--- src/rtl/route_reserve_arbiter_pkg.sv ---
// Shared types and sizing helpers for the output-port route reservation
// arbiter and its round-robin picker.
package route_reserve_arbiter_pkg;

   typedef enum logic [1:0] {
      IDLE = 2'b00,
      HOLD = 2'b01
   } arbState_t;

   function automatic int reqBusWidth(input int ports, input int reqWidth);
      return ports * reqWidth;
   endfunction

   function automatic int selWidth(input int ports);
      return (ports > 1) ? $clog2(ports) : 1;
   endfunction

endpackage

--- src/rtl/route_reserve_arbiter_if.sv ---
// Reservation request / grant / crossbar-select bundle between the
// input-port head buffers and one output-port arbiter.
interface route_reserve_arbiter_if
   import route_reserve_arbiter_pkg::*;
#(
   parameter int PORTS = 4,
   parameter int REQUEST_WIDTH = 2
);
   localparam int SEL_W = selWidth(PORTS);
   localparam int BUS_W = reqBusWidth(PORTS, REQUEST_WIDTH);

   logic [PORTS-1:0] routeReserveRequestValid;
   logic [BUS_W-1:0] routeReserveRequest;
   logic [PORTS-1:0] tailRelease;
   logic [PORTS-1:0] routeReserveStatus;
   logic [SEL_W-1:0] outSelect;
   logic             outSelectValid;
   logic             busy;

   modport master (
      output routeReserveRequestValid, routeReserveRequest, tailRelease,
      input  routeReserveStatus, outSelect, outSelectValid, busy
   );

   modport slave (
      input  routeReserveRequestValid, routeReserveRequest, tailRelease,
      output routeReserveStatus, outSelect, outSelectValid, busy
   );

endinterface

--- src/rtl/route_reserve_arbiter_picker.sv ---
// Combinational round-robin picker: first set bit of match at or above
// ptr, wrapping past PORTS-1 back to 0.
module rr_priority_picker
   import route_reserve_arbiter_pkg::*;
#(
   parameter int PORTS = 4,
   localparam int SEL_W = selWidth(PORTS)
) (
   input  logic [PORTS-1:0] match,
   input  logic [SEL_W-1:0] ptr,
   output logic [SEL_W-1:0] winner,
   output logic             anyValid
);

   logic [SEL_W:0]   sum;
   logic [SEL_W-1:0] idx;

   // Scan farthest-first so the nearest candidate is the last assignment.
   always_comb begin
      winner   = '0;
      anyValid = 1'b0;
      sum      = '0;
      idx      = '0;
      for (int k = PORTS - 1; k >= 0; k--) begin
         sum = {1'b0, ptr} + (SEL_W + 1)'(k);
         if (sum >= (SEL_W + 1)'(PORTS)) begin
            sum = sum - (SEL_W + 1)'(PORTS);
         end
         idx = sum[SEL_W-1:0];
         if (match[idx]) begin
            winner   = idx;
            anyValid = 1'b1;
         end
      end
   end

endmodule

--- src/rtl/route_reserve_arbiter.sv ---
// Per-output route reservation arbiter: round-robin grant, then holds the
// crossbar select until the owner's tail flit passes.
module route_reserve_arbiter
   import route_reserve_arbiter_pkg::*;
#(
   parameter int PORTS = 4,
   parameter int REQUEST_WIDTH = 2,
   parameter int OUT_INDEX = 0
) (
   input  logic clk,
   input  logic rst,
   route_reserve_arbiter_if.slave bus
);

   localparam int SEL_W = selWidth(PORTS);

   arbState_t        state, stateNext;
   logic [SEL_W-1:0] ptr, ptrNext;
   logic [SEL_W-1:0] outSel, outSelNext;
   logic [SEL_W-1:0] winner;
   logic [PORTS-1:0] match;
   logic [PORTS-1:0] status, statusNext;
   logic             selValid, selValidNext;
   logic             anyValid;

   always_comb begin
      match = '0;
      for (int p = 0; p < PORTS; p++) begin
         match[p] = bus.routeReserveRequestValid[p] &&
            (bus.routeReserveRequest[p*REQUEST_WIDTH +: REQUEST_WIDTH]
             == REQUEST_WIDTH'(OUT_INDEX));
      end
   end

   rr_priority_picker #(.PORTS(PORTS)) picker (
      .match    (match),
      .ptr      (ptr),
      .winner   (winner),
      .anyValid (anyValid)
   );

   always_comb begin
      stateNext    = state;
      ptrNext      = ptr;
      outSelNext   = outSel;
      selValidNext = selValid;
      statusNext   = '0;
      unique case (state)
         IDLE: begin
            if (anyValid) begin
               stateNext    = HOLD;
               outSelNext   = winner;
               selValidNext = 1'b1;
               statusNext   = PORTS'(1) << winner;
            end
         end
         HOLD: begin
            if (bus.tailRelease[outSel]) begin
               stateNext    = IDLE;
               outSelNext   = '0;
               selValidNext = 1'b0;
               ptrNext      = (outSel == SEL_W'(PORTS - 1)) ?
                              '0 : outSel + 1'b1;
            end
         end
         default: begin
            stateNext    = IDLE;
            outSelNext   = '0;
            selValidNext = 1'b0;
         end
      endcase
   end

   always_ff @(posedge clk) begin
      if (!rst) begin
         state    <= IDLE;
         ptr      <= '0;
         outSel   <= '0;
         selValid <= 1'b0;
         status   <= '0;
      end else begin
         state    <= stateNext;
         ptr      <= ptrNext;
         outSel   <= outSelNext;
         selValid <= selValidNext;
         status   <= statusNext;
      end
   end

   assign bus.routeReserveStatus = status;
   assign bus.outSelect          = outSel;
   assign bus.outSelectValid     = selValid;
   assign bus.busy               = selValid;

endmodule

--- src/flat_wrapper.sv ---
// flat-port wrapper written by rule: the top's interface ports become plain ports
module route_reserve_arbiter_flat import route_reserve_arbiter_pkg::*;
#(
   parameter int PORTS = 4,
   parameter int REQUEST_WIDTH = 2,
   parameter int OUT_INDEX = 0
)
  (clk, rst, bus_routeReserveRequestValid, bus_routeReserveRequest, bus_tailRelease, bus_routeReserveStatus, bus_outSelect, bus_outSelectValid, bus_busy);
  route_reserve_arbiter_if #(.PORTS(PORTS), .REQUEST_WIDTH(REQUEST_WIDTH)) bus_i ();
  input  logic clk;
  input  logic rst;
  input wire logic [$bits(bus_i.routeReserveRequestValid)-1:0] bus_routeReserveRequestValid;
  input wire logic [$bits(bus_i.routeReserveRequest)-1:0] bus_routeReserveRequest;
  input wire logic [$bits(bus_i.tailRelease)-1:0] bus_tailRelease;
  output wire logic [$bits(bus_i.routeReserveStatus)-1:0] bus_routeReserveStatus;
  output wire logic [$bits(bus_i.outSelect)-1:0] bus_outSelect;
  output wire logic [$bits(bus_i.outSelectValid)-1:0] bus_outSelectValid;
  output wire logic [$bits(bus_i.busy)-1:0] bus_busy;
  assign bus_i.routeReserveRequestValid = bus_routeReserveRequestValid;
  assign bus_i.routeReserveRequest = bus_routeReserveRequest;
  assign bus_i.tailRelease = bus_tailRelease;
  assign bus_routeReserveStatus = bus_i.routeReserveStatus;
  assign bus_outSelect = bus_i.outSelect;
  assign bus_outSelectValid = bus_i.outSelectValid;
  assign bus_busy = bus_i.busy;
  route_reserve_arbiter #(.PORTS(PORTS), .REQUEST_WIDTH(REQUEST_WIDTH), .OUT_INDEX(OUT_INDEX)) u_core (.clk(clk), .rst(rst), .bus(bus_i));
endmodule
--- config.mk ---
export PLATFORM = asap7
export DESIGN_NAME = route_reserve_arbiter_flat
export DESIGN_NICKNAME = d
export VERILOG_FILES = /design/src/rtl/route_reserve_arbiter_pkg.sv /design/src/rtl/route_reserve_arbiter_if.sv /design/src/rtl/route_reserve_arbiter_picker.sv /design/src/rtl/route_reserve_arbiter.sv /design/src/flat_wrapper.sv
export SDC_FILE = /design/constraint.sdc
export NUM_CORES = 1
export LEC_CHECK = 0
export ABC_AREA = 1
export BUFFER_PORTS_ARGS = -buffer_cell BUFx2_ASAP7_75t_R
export CORE_UTILIZATION = 40
export CORNER = TC
export DETAILED_ROUTE_END_ITERATION = 8
export MAX_ROUTING_LAYER = M5
export PLACE_DENSITY = 0.67
export SLEW_MARGIN = 40
export SYNTH_ARGS = -nofsm -noshare
export SYNTH_HDL_FRONTEND = slang
export SYNTH_SLANG_ARGS = --single-unit
--- constraint.sdc ---
# times in ps, capacitances in fF
create_clock -name clk -period 250 [get_ports clk]
set_clock_uncertainty 20 [all_clocks]
set_input_delay 50 -clock clk [delete_from_list [all_inputs] [get_ports clk]]
set_output_delay 50 -clock clk [all_outputs]
set_load 5 [all_outputs]
* Yosys cells after proc, flatten, opt, wreduce, memory -nomap -nowiden *
Cells that the tools add are included.
W data, S select, Z words.

word-level totals
  flip-flop bits (word level) = 11
  bits in latches = 0
  bits in writable memories = 0
  bits in read-only memories = 0
  bits of input ports = 18
  output and inout bits = 8
  memories kept = 0

operators by class
  add/sub/neg operators = 8
  multiply operators = 0
  div/mod/pow operators = 0
  order comparisons = 9
  eq/ne operators = 4
  shift operators = 1
  multiplexer cells = 31
  bitwise gates (word level) = 0
  reductions and logical operators = 12

operator list
  cell                   count
  $mux W2                12
  $lt A2 B3 Y1 const B   5
  $mux W1                11
  $bmux W1 S2            5
  $logic_not A2 Y1       5
  $ge A3 B3 Y1 const B   3
  $pmux W2 S2            2
  $sub A2 B1 Y2 const B  4
  $add A2 B2 Y3 const B  2
  $logic_and A1 B1 Y1    4
  $ne A2 B1 Y1 const B   2
  $reduce_and A2 Y1      2
  $shl A1 B2 Y4 const A  1
  $add A2 B1 Y3 const B  1
  $ge A2 B3 Y1 const B   1
  $reduce_and A3 Y1      1
  $add A2 B1 Y2 const B  1
  $eq A2 B1 Y1 const B   1
  $eq A2 B2 Y1 const B   1
  $pmux W1 S2            1

* Depth between registers and ports, before layout *
Gate-level depths: netlist of run 1.

  depth in word-level cells = 11
  depth in mapped cells = 11

* Hierarchy *
From an unflattened synthesis of run 1, not the netlist that was laid out.

second synthesis, totals
  cells, all modules = 120
  area, all modules = 12.728 um^2

modules (own cells, without submodules)
  module                 instances  cells an instance  area an instance (um^2)  sequential area each (um^2)
  route_reserve_arbiter  1          76                 8.223                    2.624
  rr_priority_picker     1          44                 4.505                    0.000

* Least setup slack after synthesis of run 1 *
OpenSTA, ideal clock, no wires.

  path type = register to register
  start point = register u_core.ptr[0]
  end point = register u_core.status[0] (netlist: u_core.bus.routeReserveStatus[0])
  library setup time = 20.2 ps
  data arrival time = 233.0 ps
  slack = -23.2 ps
  stages on the path, launching flop included = 11
  buffers on the path = 1
  period minus slack after synthesis = 273.2 ps
  cell sequence = DFFHQNx1 -> BUFx12f -> XOR2x2 -> INVx3 -> OAI21x1 -> AND2x2 -> AOI21x1 -> NAND2x1 -> NAND2x2 -> INVx2 -> NOR2x1

on the way
  word-level cells in the longest chain between the ends = 10
  elaborated cells between the ends (all ways) = 33
  those cells by class = add/sub (7); order compare (4); shift (1); mux (20); reduce/logical (1)

ends and longest elaborated chain
  what                                                                 line                                                                    RTL
  start: declaration                                                   route_reserve_arbiter.sv:18                                             logic [SEL_W-1:0] ptr, ptrNext;
  start signal: assignment                                             route_reserve_arbiter.sv:83                                             ptr <= ptrNext;
  $add A2 B2 Y3                                                        route_reserve_arbiter_picker.sv:25                                      sum = {1'b0, ptr} + (SEL_W + 1)'(k);
  $ge A3 B3 Y1 / $sub A2 B1 Y2 (equally long branches)                 route_reserve_arbiter_picker.sv:26, route_reserve_arbiter_picker.sv:27
  $mux W2                                                              route_reserve_arbiter_picker.sv:26                                      if (sum >= (SEL_W + 1)'(PORTS)) begin
  $bmux W1 S2                                                          route_reserve_arbiter_picker.sv:30                                      if (match[idx]) begin
  $mux W1 (implied by the code)                                        route_reserve_arbiter_picker.sv:30
  $mux W1 / $mux W2 (equally long branches) (4 in a row)               route_reserve_arbiter_picker.sv:30
  $reduce_and A3 Y1 (no line) / $shl A1 B2 Y4 (equally long branches)  --
  end signal: assignment                                               route_reserve_arbiter.sv:86                                             status <= statusNext;
  end: declaration                                                     route_reserve_arbiter.sv:22                                             logic [PORTS-1:0] status, statusNext;

Parallel ways exist; a longest one is shown, timed or not. The select of a mux whose other input is x is not followed.
A chain may end at the register's enable or synchronous reset.

* Worst setup path after layout of run 1 *
  start point = register u_core.ptr[0]
  end point = register u_core.status[2] (netlist: u_core.bus.routeReserveStatus[2])

The elaborated chain is that of the path after synthesis.

==> metrics.md, run 1 <==
| Metric | Value |
|---|---|
| Mapped Nets | `119` |
| WS Path Type | `flop to flop` |
| Share of power burned in registers | `18.8%` |
| Crit path capture type | `flop` |
| Reg-to-Reg End | `u_core.bus.routeReserveStatus[2]$_SDFF_PN0_` |
| Leak Pwr | `14.0 nW` |
| Max Slew Vio Count | `0` |
| # fillers | `166` |
| Post-route cell area | `15.6 µm²` |
| RSZ-0062 raised after global routing | `true` |
| Hpwl dp | `183 µm` |
| Mean post-synth cell area | `0.114 µm²` |
| Peak Freq | `3.67 GHz` |
| Max-cap violations | `0` |
| Die Y-Extent | `7.37 µm` |
| CTS H-tree lvls | `1` |
| CP Max Fanout | `7` |
| Die span in x | `7.37 µm` |
| Clk pin slew, worst setup/hold paths | `20 ps` |
| Final wirelength | `199 µm` |
| Area occupied by multi-input gates | `7.61 µm²` |
| Fin worst setup slack | `-22.6 ps` |
| Yosys warning total | `1` |
| Final GP Congestion | `0.492` |
| Nets | `158` |
| Worst VDD drop | `10.9 mV` |
| R2R setup slack | `-23 ps` |
| Status | `complete, but fails checks` |
| Core area | `27.4 µm²` |
| Hold Slack | `18.9 ps` |
| CP cell instances | `BUFx6f -> XOR2x2 -> INVx3 -> OAI21x1 -> AND2x2 -> AOI21x1 -> NAND2x1 -> NAND2x2 -> INVx2 -> NOR2x1` |
| Worst r2r src | `u_core.ptr[0]$_SDFFE_PN0P_` |
| Comb pwr share | `73.5%` |
| Drc violations | `0` |
| FF+latch count, synth | `9` |
| Clock power frac | `7.6%` |
| Power per cell area | `26,300 nW/µm²` |
| Post-Synthesis Cells | `101` |
| DP Area | `15.0 µm²` |
| Slew margin rel. | `81.3%` |
| Io pins | `26` |
| CTS Buffer Depth | `2` |
| Crit path max-delay cell type | `DFFHQNx1` |
| Initial cell density of the core | `42.1%` |
| Die area | `54.3 µm²` |
| First-pass GRT wire length | `363 µm` |
| Drt wl/cell | `1.12 µm` |
| Site row count | `19` |
| Critical Path Source Type | `flop` |
| Vias | `919` |
| CTS tree | `done` |
| Failing checks | `setup timing` |
| Critical Path Source | `u_core.ptr[0]$_SDFFE_PN0P_` |
| Sw Share | `48.9%` |
| Antenna Violating Nets Remaining | `0` |
| Clock Latency Late Sink | `40 ps` |
| Cell Area, Synth | `11.5 µm²` |
| Final hold vios | `0` |
| Final Cycle Share | `109%` |
| Final setup fails | `7` |
| Synth-to-Final Area Change | `35.5%` |
| Largest net degree at the start of global routing | `8` |
| Share of cells above drive strength 1 | `49.6%` |
| Total grt overflow | `0` |
| WP data required | `256 ps` |
| Post-DR vias/cell | `5.19` |
| Pint | `0.000210 W` |
| Tmin final | `273 ps` |
| CP arrival | `279 ps` |
| Initial DRT Pass Iterations | `2` |
| Worst hold-check path type | `input port to flop` |
| Sequential share of the synthesized area | `22.7%` |
| Hold path cells | `2` |
| Worst Max-Slew Pin Slew | `59.9 ps` |
| Number of I/O port buffers | `25` |
| Antenna diode count | `0` |
| Root Driver | `BUFx2` |
| GRT Overall Usage | `6.85%` |
| Number of global-route vias before repair | `952` |
| Iteration-0 DRC count of the detailed router | `19` |
| Worst Hold Launch | `rst` |
| Max incr delay on CP | `54 ps` |
| Worst r2r path cells | `10` |
| Min-Delay Endpoint | `u_core.bus.busy$_SDFFE_PN0P_` |
| Net Switching | `0.000202 W` |
| PnR Total Power | `0.000412 W` |
| TritonCTS Buffers | `3` |
| CTS Sinks | `9` |
| Register Area | `2.62 µm²` |
| Yosys cell types | `21` |
==> how the worst max path moves through the flow <==
| stage | to | slack (ps) |
|---|---|---|
| 2_1_floorplan | u_core.bus.routeReserveStatus[0]$_SDFF_PP0_ | -21 |
| 4_1_cts | u_core.bus.routeReserveStatus[2]$_SDFF_PN0_ | -24 |
| 5_1_grt | u_core.bus.routeReserveStatus[2]$_SDFF_PN0_ | -33 |
| 3_5_place_dp | u_core.bus.routeReserveStatus[2]$_SDFF_PN0_ | -25 |
| 3_3_place_gp | u_core.bus.routeReserveStatus[0]$_SDFF_PP0_ | -19 |
| 6_report | u_core.bus.routeReserveStatus[2]$_SDFF_PN0_ | -23 |
==> synthesized netlist by cell type <==
| cell | instances | area share, % |
|---|---|---|
| AND2x2 | 5 | 3.8 |
| AND3x1 | 1 | 0.76 |
| AO21x1 | 2 | 1.5 |
| AO21x2 | 2 | 1.8 |
| AOI21x1 | 11 | 11 |
| BUFx12f | 1 | 2.3 |
| BUFx2 | 2 | 1.3 |
| DFFHQNx1 | 9 | 23 |
| INVx1 | 13 | 4.9 |
| INVx2 | 3 | 1.5 |
| INVx3 | 1 | 0.63 |
| INVx8 | 1 | 1.3 |
| NAND2x1 | 9 | 6.8 |
| NAND2x2 | 4 | 5.1 |
| NAND3x1 | 2 | 2.8 |
| NOR2x1 | 18 | 14 |
| NOR2x2 | 2 | 2.5 |
| OA21x2 | 4 | 3.5 |
| OAI21x1 | 8 | 8.1 |
| OAI22x1 | 1 | 1.3 |
| XOR2x2 | 2 | 2.8 |
==> flip-flops by register name, indices dropped and copies added (netlist names) <==
register / cells
u_core.bus.outSelect: 2
u_core.bus.busy: 1
u_core.bus.routeReserveStatus: 4
u_core.ptr: 2
==> what timing repair did <==
action / CTS / global route
setup endpoints to repair: 7 / 7
hold buffers: 0 / 0
resized for setup: 1 / 0
setup buffers: 3 / 1
pin swaps: 7 / 9
==> power groups by stage <==
| stage | clock [W] | combinational, W | sequential (W) |
|---|---|---|---|
| after floorplan | 0 | 0.000239 | 0.0000785 |
| after global placement | 0 | 0.000292 | 0.0000794 |
| after detailed placement | 0 | 0.000295 | 0.0000795 |
| after CTS | 0.0000320 | 0.000302 | 0.0000778 |
| after global routing | 0.0000334 | 0.000317 | 0.0000784 |
| final | 0.0000315 | 0.000303 | 0.0000776 |
==> worst max-delay path: cells and delay by family (launching register included) <==
family | cells | cell delay (ps)
AND/OR/NAND/NOR | 4 | 67
flip-flops | 1 | 54
buffers and inverters | 3 | 53
XOR/XNOR | 1 | 36
AO/OA/AOI/OAI | 2 | 27
==> through the flow <==
stage | setup WS, ps | utilization [%] | TNS, ps | std cells
after floorplan | -21.3 | - | -106 | 101
after global placement | -19.5 | 54.7 | -114 | 169
after detailed placement | -24.5 | 54.7 | -132 | 169
after CTS | -23.7 | 56.7 | -120 | 176
after global routing | -33.4 | 57.0 | -188 | 177
final | -22.6 | 57.0 | -124 | 177
==> cell type report <==
cell class                      instances  share of cell area [%]
Timing Repair Buffer                   37                    19.1
Multi-Input combinational cell         71                    48.6
Tap cell                               38                    7.08
Clock buffer                            4                    1.86
Inverter                               18                    6.52
Sequential cell                         9                    16.8
==> logic make-up (layout without fill, tap and decap cells) <==
family	count (synthesis)	after routing	share of synthesized area, %
XOR/XNOR	2	2	2.78
buffers and inverters	21	59	11.9
flip-flops	9	9	22.7
AO/OA/AOI/OAI	28	28	27.3
AND/OR/NAND/NOR	41	41	35.4
==> layer usage <==
metal | part of all wire (%) | vias up | wire length [µm] | track usage (%)
M2 | 38 | 471 | 76 | 10.2
M1 | - | 389 | - | -
M5 | 9.0 | 0 | 18 | 2.61
M7 | 0 | - | 0 | -
M4 | 6.0 | 22 | 12 | 2.15
M3 | 46 | 37 | 91 | 10.8
M6 | 0 | 0 | 0 | -
==> placed cells by master (no fill, tap or decap) <==
| master | count |
|---|---|
| INVx1 | 10 |
| OA21x2 | 4 |
| NAND2x1 | 9 |
| XOR2x2 | 2 |
| AND3x1 | 1 |
| OAI21x1 | 8 |
| NOR2x2 | 3 |
| BUFx3 | 10 |
| AO21x1 | 2 |
| INVx3 | 2 |
| BUFx6f | 2 |
| NAND3x1 | 2 |
| AND2x2 | 5 |
| NOR2x1 | 17 |
| AOI21x1 | 11 |
| OAI22x1 | 1 |
| DFFHQNx1 | 9 |
| INVx2 | 5 |
| AO21x2 | 2 |
| INVx8 | 1 |
| NAND2x2 | 4 |
| BUFx2 | 29 |
Note: power is estimated with default switching activity, not from simulation.
==> run 2: changes to the inputs <==
--- a/config.mk
+++ b/config.mk
@@ -7,6 +7,7 @@
 export LEC_CHECK = 0
 export ABC_AREA = 1
 export BUFFER_PORTS_ARGS = -buffer_cell BUFx2_ASAP7_75t_R
+export CORE_ASPECT_RATIO = 0.8
 export CORE_UTILIZATION = 40
 export CORNER = TC
 export DETAILED_ROUTE_END_ITERATION = 8
==> metrics.md, run 2 (synthesized netlist as in run 1, its figures left out) <==
| Metric | Value |
|---|---|
| Synth-to-Final Area Change | `33.5%` |
| M3 Wirelength | `94 µm` |
| Crit path capture type | `flop` |
| Crit path max-delay cell type | `DFFHQNx1` |
| Final GP Congestion | `0.478` |
| Nets | `156` |
| Failing checks | `setup timing` |
| CTS Buffer Depth | `2` |
| Die area | `54.5 µm²` |
| WS Path Type | `flop to flop` |
| Final setup fails | `7` |
| Die span in x | `8.01 µm` |
| Slew margin rel. | `86.2%` |
| Critical Path Source Type | `flop` |
| Iteration-0 DRC count of the detailed router | `6` |
| Core area | `27.3 µm²` |
| Max reg flops | `4` |
| Most frequent cells in the layout | `29 x BUFx2, 17 x NOR2x1, 11 x INVx1, 11 x AOI21x1, 9 x NAND2x1` |
| # fillers | `153` |
| Site row count | `17` |
| Hold path cells | `2` |
| Initial DRT Pass Iterations | `2` |
| TritonCTS Buffers | `3` |
| Buf/Inv on CP | `3` |
| CP arrival | `278 ps` |
| Clock Latency Late Sink | `39 ps` |
| Final hold vios | `0` |
| CP Max Fanout | `6` |
| Final wirelength | `206 µm` |
| RSZ-0062 raised after global routing | `true` |
| Power per cell area | `26,500 nW/µm²` |
| CTS H-tree lvls | `1` |
| Share of cells above drive strength 1 | `48.9%` |
| CTS Sinks | `9` |
| Worst r2r path cells | `10` |
| Die Y-Extent | `6.81 µm` |
| Commonest non-fill, non-tap cell in the layout | `BUFx2` |
| Number of I/O port buffers | `25` |
| GRT Overall Usage | `6.66%` |
| Io pins | `26` |
| Antenna Violating Nets Remaining | `0` |
| Worst Max-Slew Pin Slew | `44.0 ps` |
| Hold Slack | `17.4 ps` |
| Largest net degree at the start of global routing | `7` |
| CTS tree | `done` |
| Number of global-route vias before repair | `917` |
| Initial cell density of the core | `42.4%` |
| Max Slew Vio Count | `0` |
| WP data required | `257 ps` |
| Leak Pwr | `13.8 nW` |
| M4 wire length | `10 µm` |
| Status | `complete, but fails checks` |
| Worst hold-check path type | `input port to flop` |
| Root Driver | `BUFx2` |
| CP cell instances | `BUFx6f -> XOR2x2 -> INVx3 -> OAI21x1 -> AND2x2 -> AOI21x1 -> NAND2x1 -> NAND2x2 -> INVx2 -> NOR2x1` |
| Worst VDD drop | `4.70 mV` |
| Antenna diode count | `0` |
| First-pass GRT wire length | `350 µm` |
| Post-DR vias/cell | `5.17` |
| Tmin final | `272 ps` |
| Hpwl dp | `186 µm` |
| Final Cycle Share | `109%` |
| CP delay by family, top | `simple AND/OR/NAND/NOR gates` |
| Peak Freq | `3.68 GHz` |
| Final Non-Filler Cells | `171` |
| Max incr delay on CP | `54 ps` |
| M2 wire length | `83 µm` |
| Stages on worst setup path | `10` |
| Fin worst setup slack | `-21.9 ps` |
| Drt wl/cell | `1.20 µm` |
| Max-cap violations | `0` |
| Drc violations | `0` |
| Placed cell count | `166` |
| Vias | `884` |
| Clk pin slew, worst setup/hold paths | `19 ps` |
| Total grt overflow | `0` |
## run 2: cell types whose count changed in the layout (fill, tap and decap cells not counted), sizes merged
cell  before  now
BUF       41   39
## run 2: final timing paths
kind	from	end	slack, ps
max	u_core.ptr[0]$_SDFFE_PN0P_	u_core.bus.routeReserveStatus[2]$_SDFF_PN0_	-22
min	rst	u_core.bus.busy$_SDFFE_PN0P_	17
max reg2reg	u_core.ptr[0]$_SDFFE_PN0P_	u_core.bus.routeReserveStatus[2]$_SDFF_PN0_	-22
min reg2reg	u_core.bus.busy$_SDFFE_PN0P_	u_core.bus.outSelect[1]$_SDFFE_PN0P_	55
## run 2: repair_timing
item / 4_1_cts / 5_1_grt
pin swaps: 6 / 3
setup endpoints to repair: 7 / 8
setup buffers: 1 / 0
resized for setup: 0 / 1
hold buffers: 0 / 0
## run 2: through the flow
stage	TNS (ps)	util (%)	total power [W]	area, µm²	setup WS (ps)
after floorplan	-106	-	0.000318	11.6	-21.3
after global placement	-114	54.9	0.000374	15.0	-19.7
after detailed placement	-133	54.9	0.000376	15.0	-24.0
after CTS	-110	56.5	0.000410	15.4	-21.3
after global routing	-177	56.5	0.000424	15.4	-32.1
final	-110	56.5	0.000409	15.4	-21.9
## run 2: layout make-up
| cell class | instances | area, µm² | share of cell area, % |
|---|---|---|---|
| Sequential cell | 9 | 2.64 | 17.1 |
| Tap cell | 34 | 0.991 | 6.43 |
| Inverter | 18 | 1.01 | 6.53 |
| Multi-Input combinational cell | 71 | 7.61 | 49.4 |
| Clock buffer | 4 | 0.292 | 1.89 |
| Timing Repair Buffer | 35 | 2.87 | 18.6 |
## run 2: report_power, final
group / switching, W / internal, W
Combinational: 0.000176 / 0.000124
Clock: 0.0000148 / 0.0000162
Sequential: 0.00000975 / 0.0000683
Total: 0.000200 / 0.000208
## run 2: metal layers
metal | share of wire [%] | global-route usage [%] | up-vias
M1 | - | - | 385
M2 | 40 | 10.2 | 437
M3 | 46 | 10.5 | 41
M4 | 4.9 | 1.63 | 21
M5 | 8.7 | 2.66 | 0
M6 | 0 | - | 0
M7 | 0 | - | -
==> run 3: changes to the inputs <==
--- a/config.mk
+++ b/config.mk
@@ -12,7 +12,7 @@
 export CORNER = TC
 export DETAILED_ROUTE_END_ITERATION = 8
 export MAX_ROUTING_LAYER = M5
-export PLACE_DENSITY = 0.67
+export RECOVER_POWER = 50
 export SLEW_MARGIN = 40
 export SYNTH_ARGS = -nofsm -noshare
 export SYNTH_HDL_FRONTEND = slang
==> constraint.sdc (replaced) <==
# times in ps, capacitances in fF
create_clock -name clk -period 290 [get_ports clk]
set_clock_uncertainty 20 [all_clocks]
set_input_delay 58 -clock clk [delete_from_list [all_inputs] [get_ports clk]]
set_output_delay 58 -clock clk [all_outputs]
set_load 5 [all_outputs]
==> metrics.md, run 3 (synthesized netlist as in run 1, its figures left out) <==
| Metric | Value |
|---|---|
| Final core occ | `53.4%` |
| Power per cell area | `22,000 nW/µm²` |
| Synth-to-Final Area Change | `26.0%` |
| CTS H-tree lvls | `1` |
| Antenna diode count | `0` |
| Die area | `54.5 µm²` |
| Max Slew Vio Count | `0` |
| Max reg flops | `4` |
| Peak Freq | `3.63 GHz` |
| Final Non-Filler Cells | `164` |
| Commonest non-fill, non-tap cell in the layout | `BUFx2` |
| Largest net degree at the start of global routing | `8` |
| Final GP Congestion | `0.516` |
| Iteration-0 DRC count of the detailed router | `2` |
| Site row count | `17` |
| Initial cell density of the core | `42.4%` |
| Number of I/O port buffers | `25` |
| Root Driver | `BUFx2` |
| Worst VDD drop | `3.57 mV` |
| Die Y-Extent | `6.81 µm` |
| Final hold vios | `0` |
| Number of global-route vias before repair | `840` |
| Final Cycle Share | `95.1%` |
| Setup Fix Bufs, Post-CTS | `0` |
| GRT Overall Usage | `6.46%` |
| Critical Path Source Type | `flop` |
| Initial DRT Pass Iterations | `2` |
| Clock Latency Late Sink | `39 ps` |
| WS Path Type | `flop to flop` |
| DP Area | `14.3 µm²` |
| Post-DR vias/cell | `4.98` |
| Worst Max-Slew Pin Slew | `50.1 ps` |
| Vias | `817` |
| Core area | `27.3 µm²` |
| CTS Sinks | `9` |
| Share of cells above drive strength 1 | `42.3%` |
| Max-cap violations | `0` |
| RSZ-0062 raised after global routing | `false` |
| WP data required | `304 ps` |
| Leak Pwr | `12.3 nW` |
| Tmin final | `276 ps` |
| Slew margin rel. | `84.3%` |
| Clk pin slew, worst setup/hold paths | `18 ps` |
| Setup TNS | `0 ps` |
| TritonCTS Buffers | `3` |
| Most frequent cells in the layout | `29 x BUFx2, 18 x NOR2x1, 14 x INVx1` |
| Post-route cell area | `14.6 µm²` |
| Die span in x | `8.01 µm` |
| Total grt overflow | `0` |
| Io pins | `26` |
| Nets | `149` |
| Worst hold-check path type | `input port to flop` |
| Drc violations | `0` |
| Post-CTS Hold Fix Bufs | `0` |
| Antenna Violating Nets Remaining | `0` |
| Drt wl/cell | `1.09 µm` |
| Placed cell count | `160` |
| CTS Buffer Depth | `2` |
| Final setup fails | `0` |
| CTS tree | `done` |
| CTS-repair resized insts | `0` |
| Status | `finished clean` |
| Final wirelength | `179 µm` |
| Crit path capture type | `flop` |
| CP Max Fanout | `7` |
| CP arrival | `290 ps` |
| First-pass GRT wire length | `338 µm` |
| Hpwl dp | `166 µm` |
| # fillers | `159` |
## run 3: power breakdown
group | total [W] | switching, W | internal (W)
Combinational | 0.000227 | 0.000143 | 0.0000839
Clock | 0.0000264 | 0.0000125 | 0.0000139
Sequential | 0.0000662 | 0.00000748 | 0.0000587
Total | 0.000320 | 0.000163 | 0.000156
## run 3: worst max-delay path: stages (launching register included)
cell	delay, ps
DFFHQNx1	55
BUFx6f	27
INVx8	11
AOI21x1	22
NOR2x2	21
NOR2x1	22
AO21x2	34
NOR2x2	21
NAND2x2	20
NOR2x1	13
## run 3: path summary, 6_finish.rpt
path,startpoint,end,slack [ps],cells past startpoint
setup / recovery,u_core.ptr[0]$_SDFFE_PN0P_,u_core.bus.routeReserveStatus[0]$_SDFF_PP0_,14,9
hold / removal,rst,u_core.bus.busy$_SDFFE_PN0P_,25,2
setup reg to reg,u_core.ptr[0]$_SDFFE_PN0P_,u_core.bus.routeReserveStatus[0]$_SDFF_PP0_,14,9
hold reg to reg,u_core.bus.busy$_SDFFE_PN0P_,u_core.bus.outSelect[1]$_SDFFE_PN0P_,54,2
## run 3: per-layer routing
layer	wire [µm]	part of all wire [%]	GRT usage (%)
M5	10	5.6	1.89
M4	12	6.7	2.67
M2	83	46	11.0
M6	0	0	-
M7	0	0	-
M3	73	41	8.70
## run 3: metrics by stage
stage	total power (W)	setup slack, ps	hold slack [ps]
2_1_floorplan	0.000271	16.8	46.2
3_3_place_gp	0.000297	7.51	54.1
3_5_place_dp	0.000297	7.52	53.4
4_1_cts	0.000323	14.0	23.6
5_1_grt	0.000335	2.34	22.0
6_report	0.000320	14.3	24.8
## run 3: cell type report
cell class	instances	area (µm²)	share of cell area, %
well taps	34	0.991	6.81
repair buffers	28	2.14	14.7
multi-input cells	71	7.55	51.9
clock buffers	4	0.292	2.00
inverters	18	0.948	6.51
flip-flops and latches	9	2.62	18.0
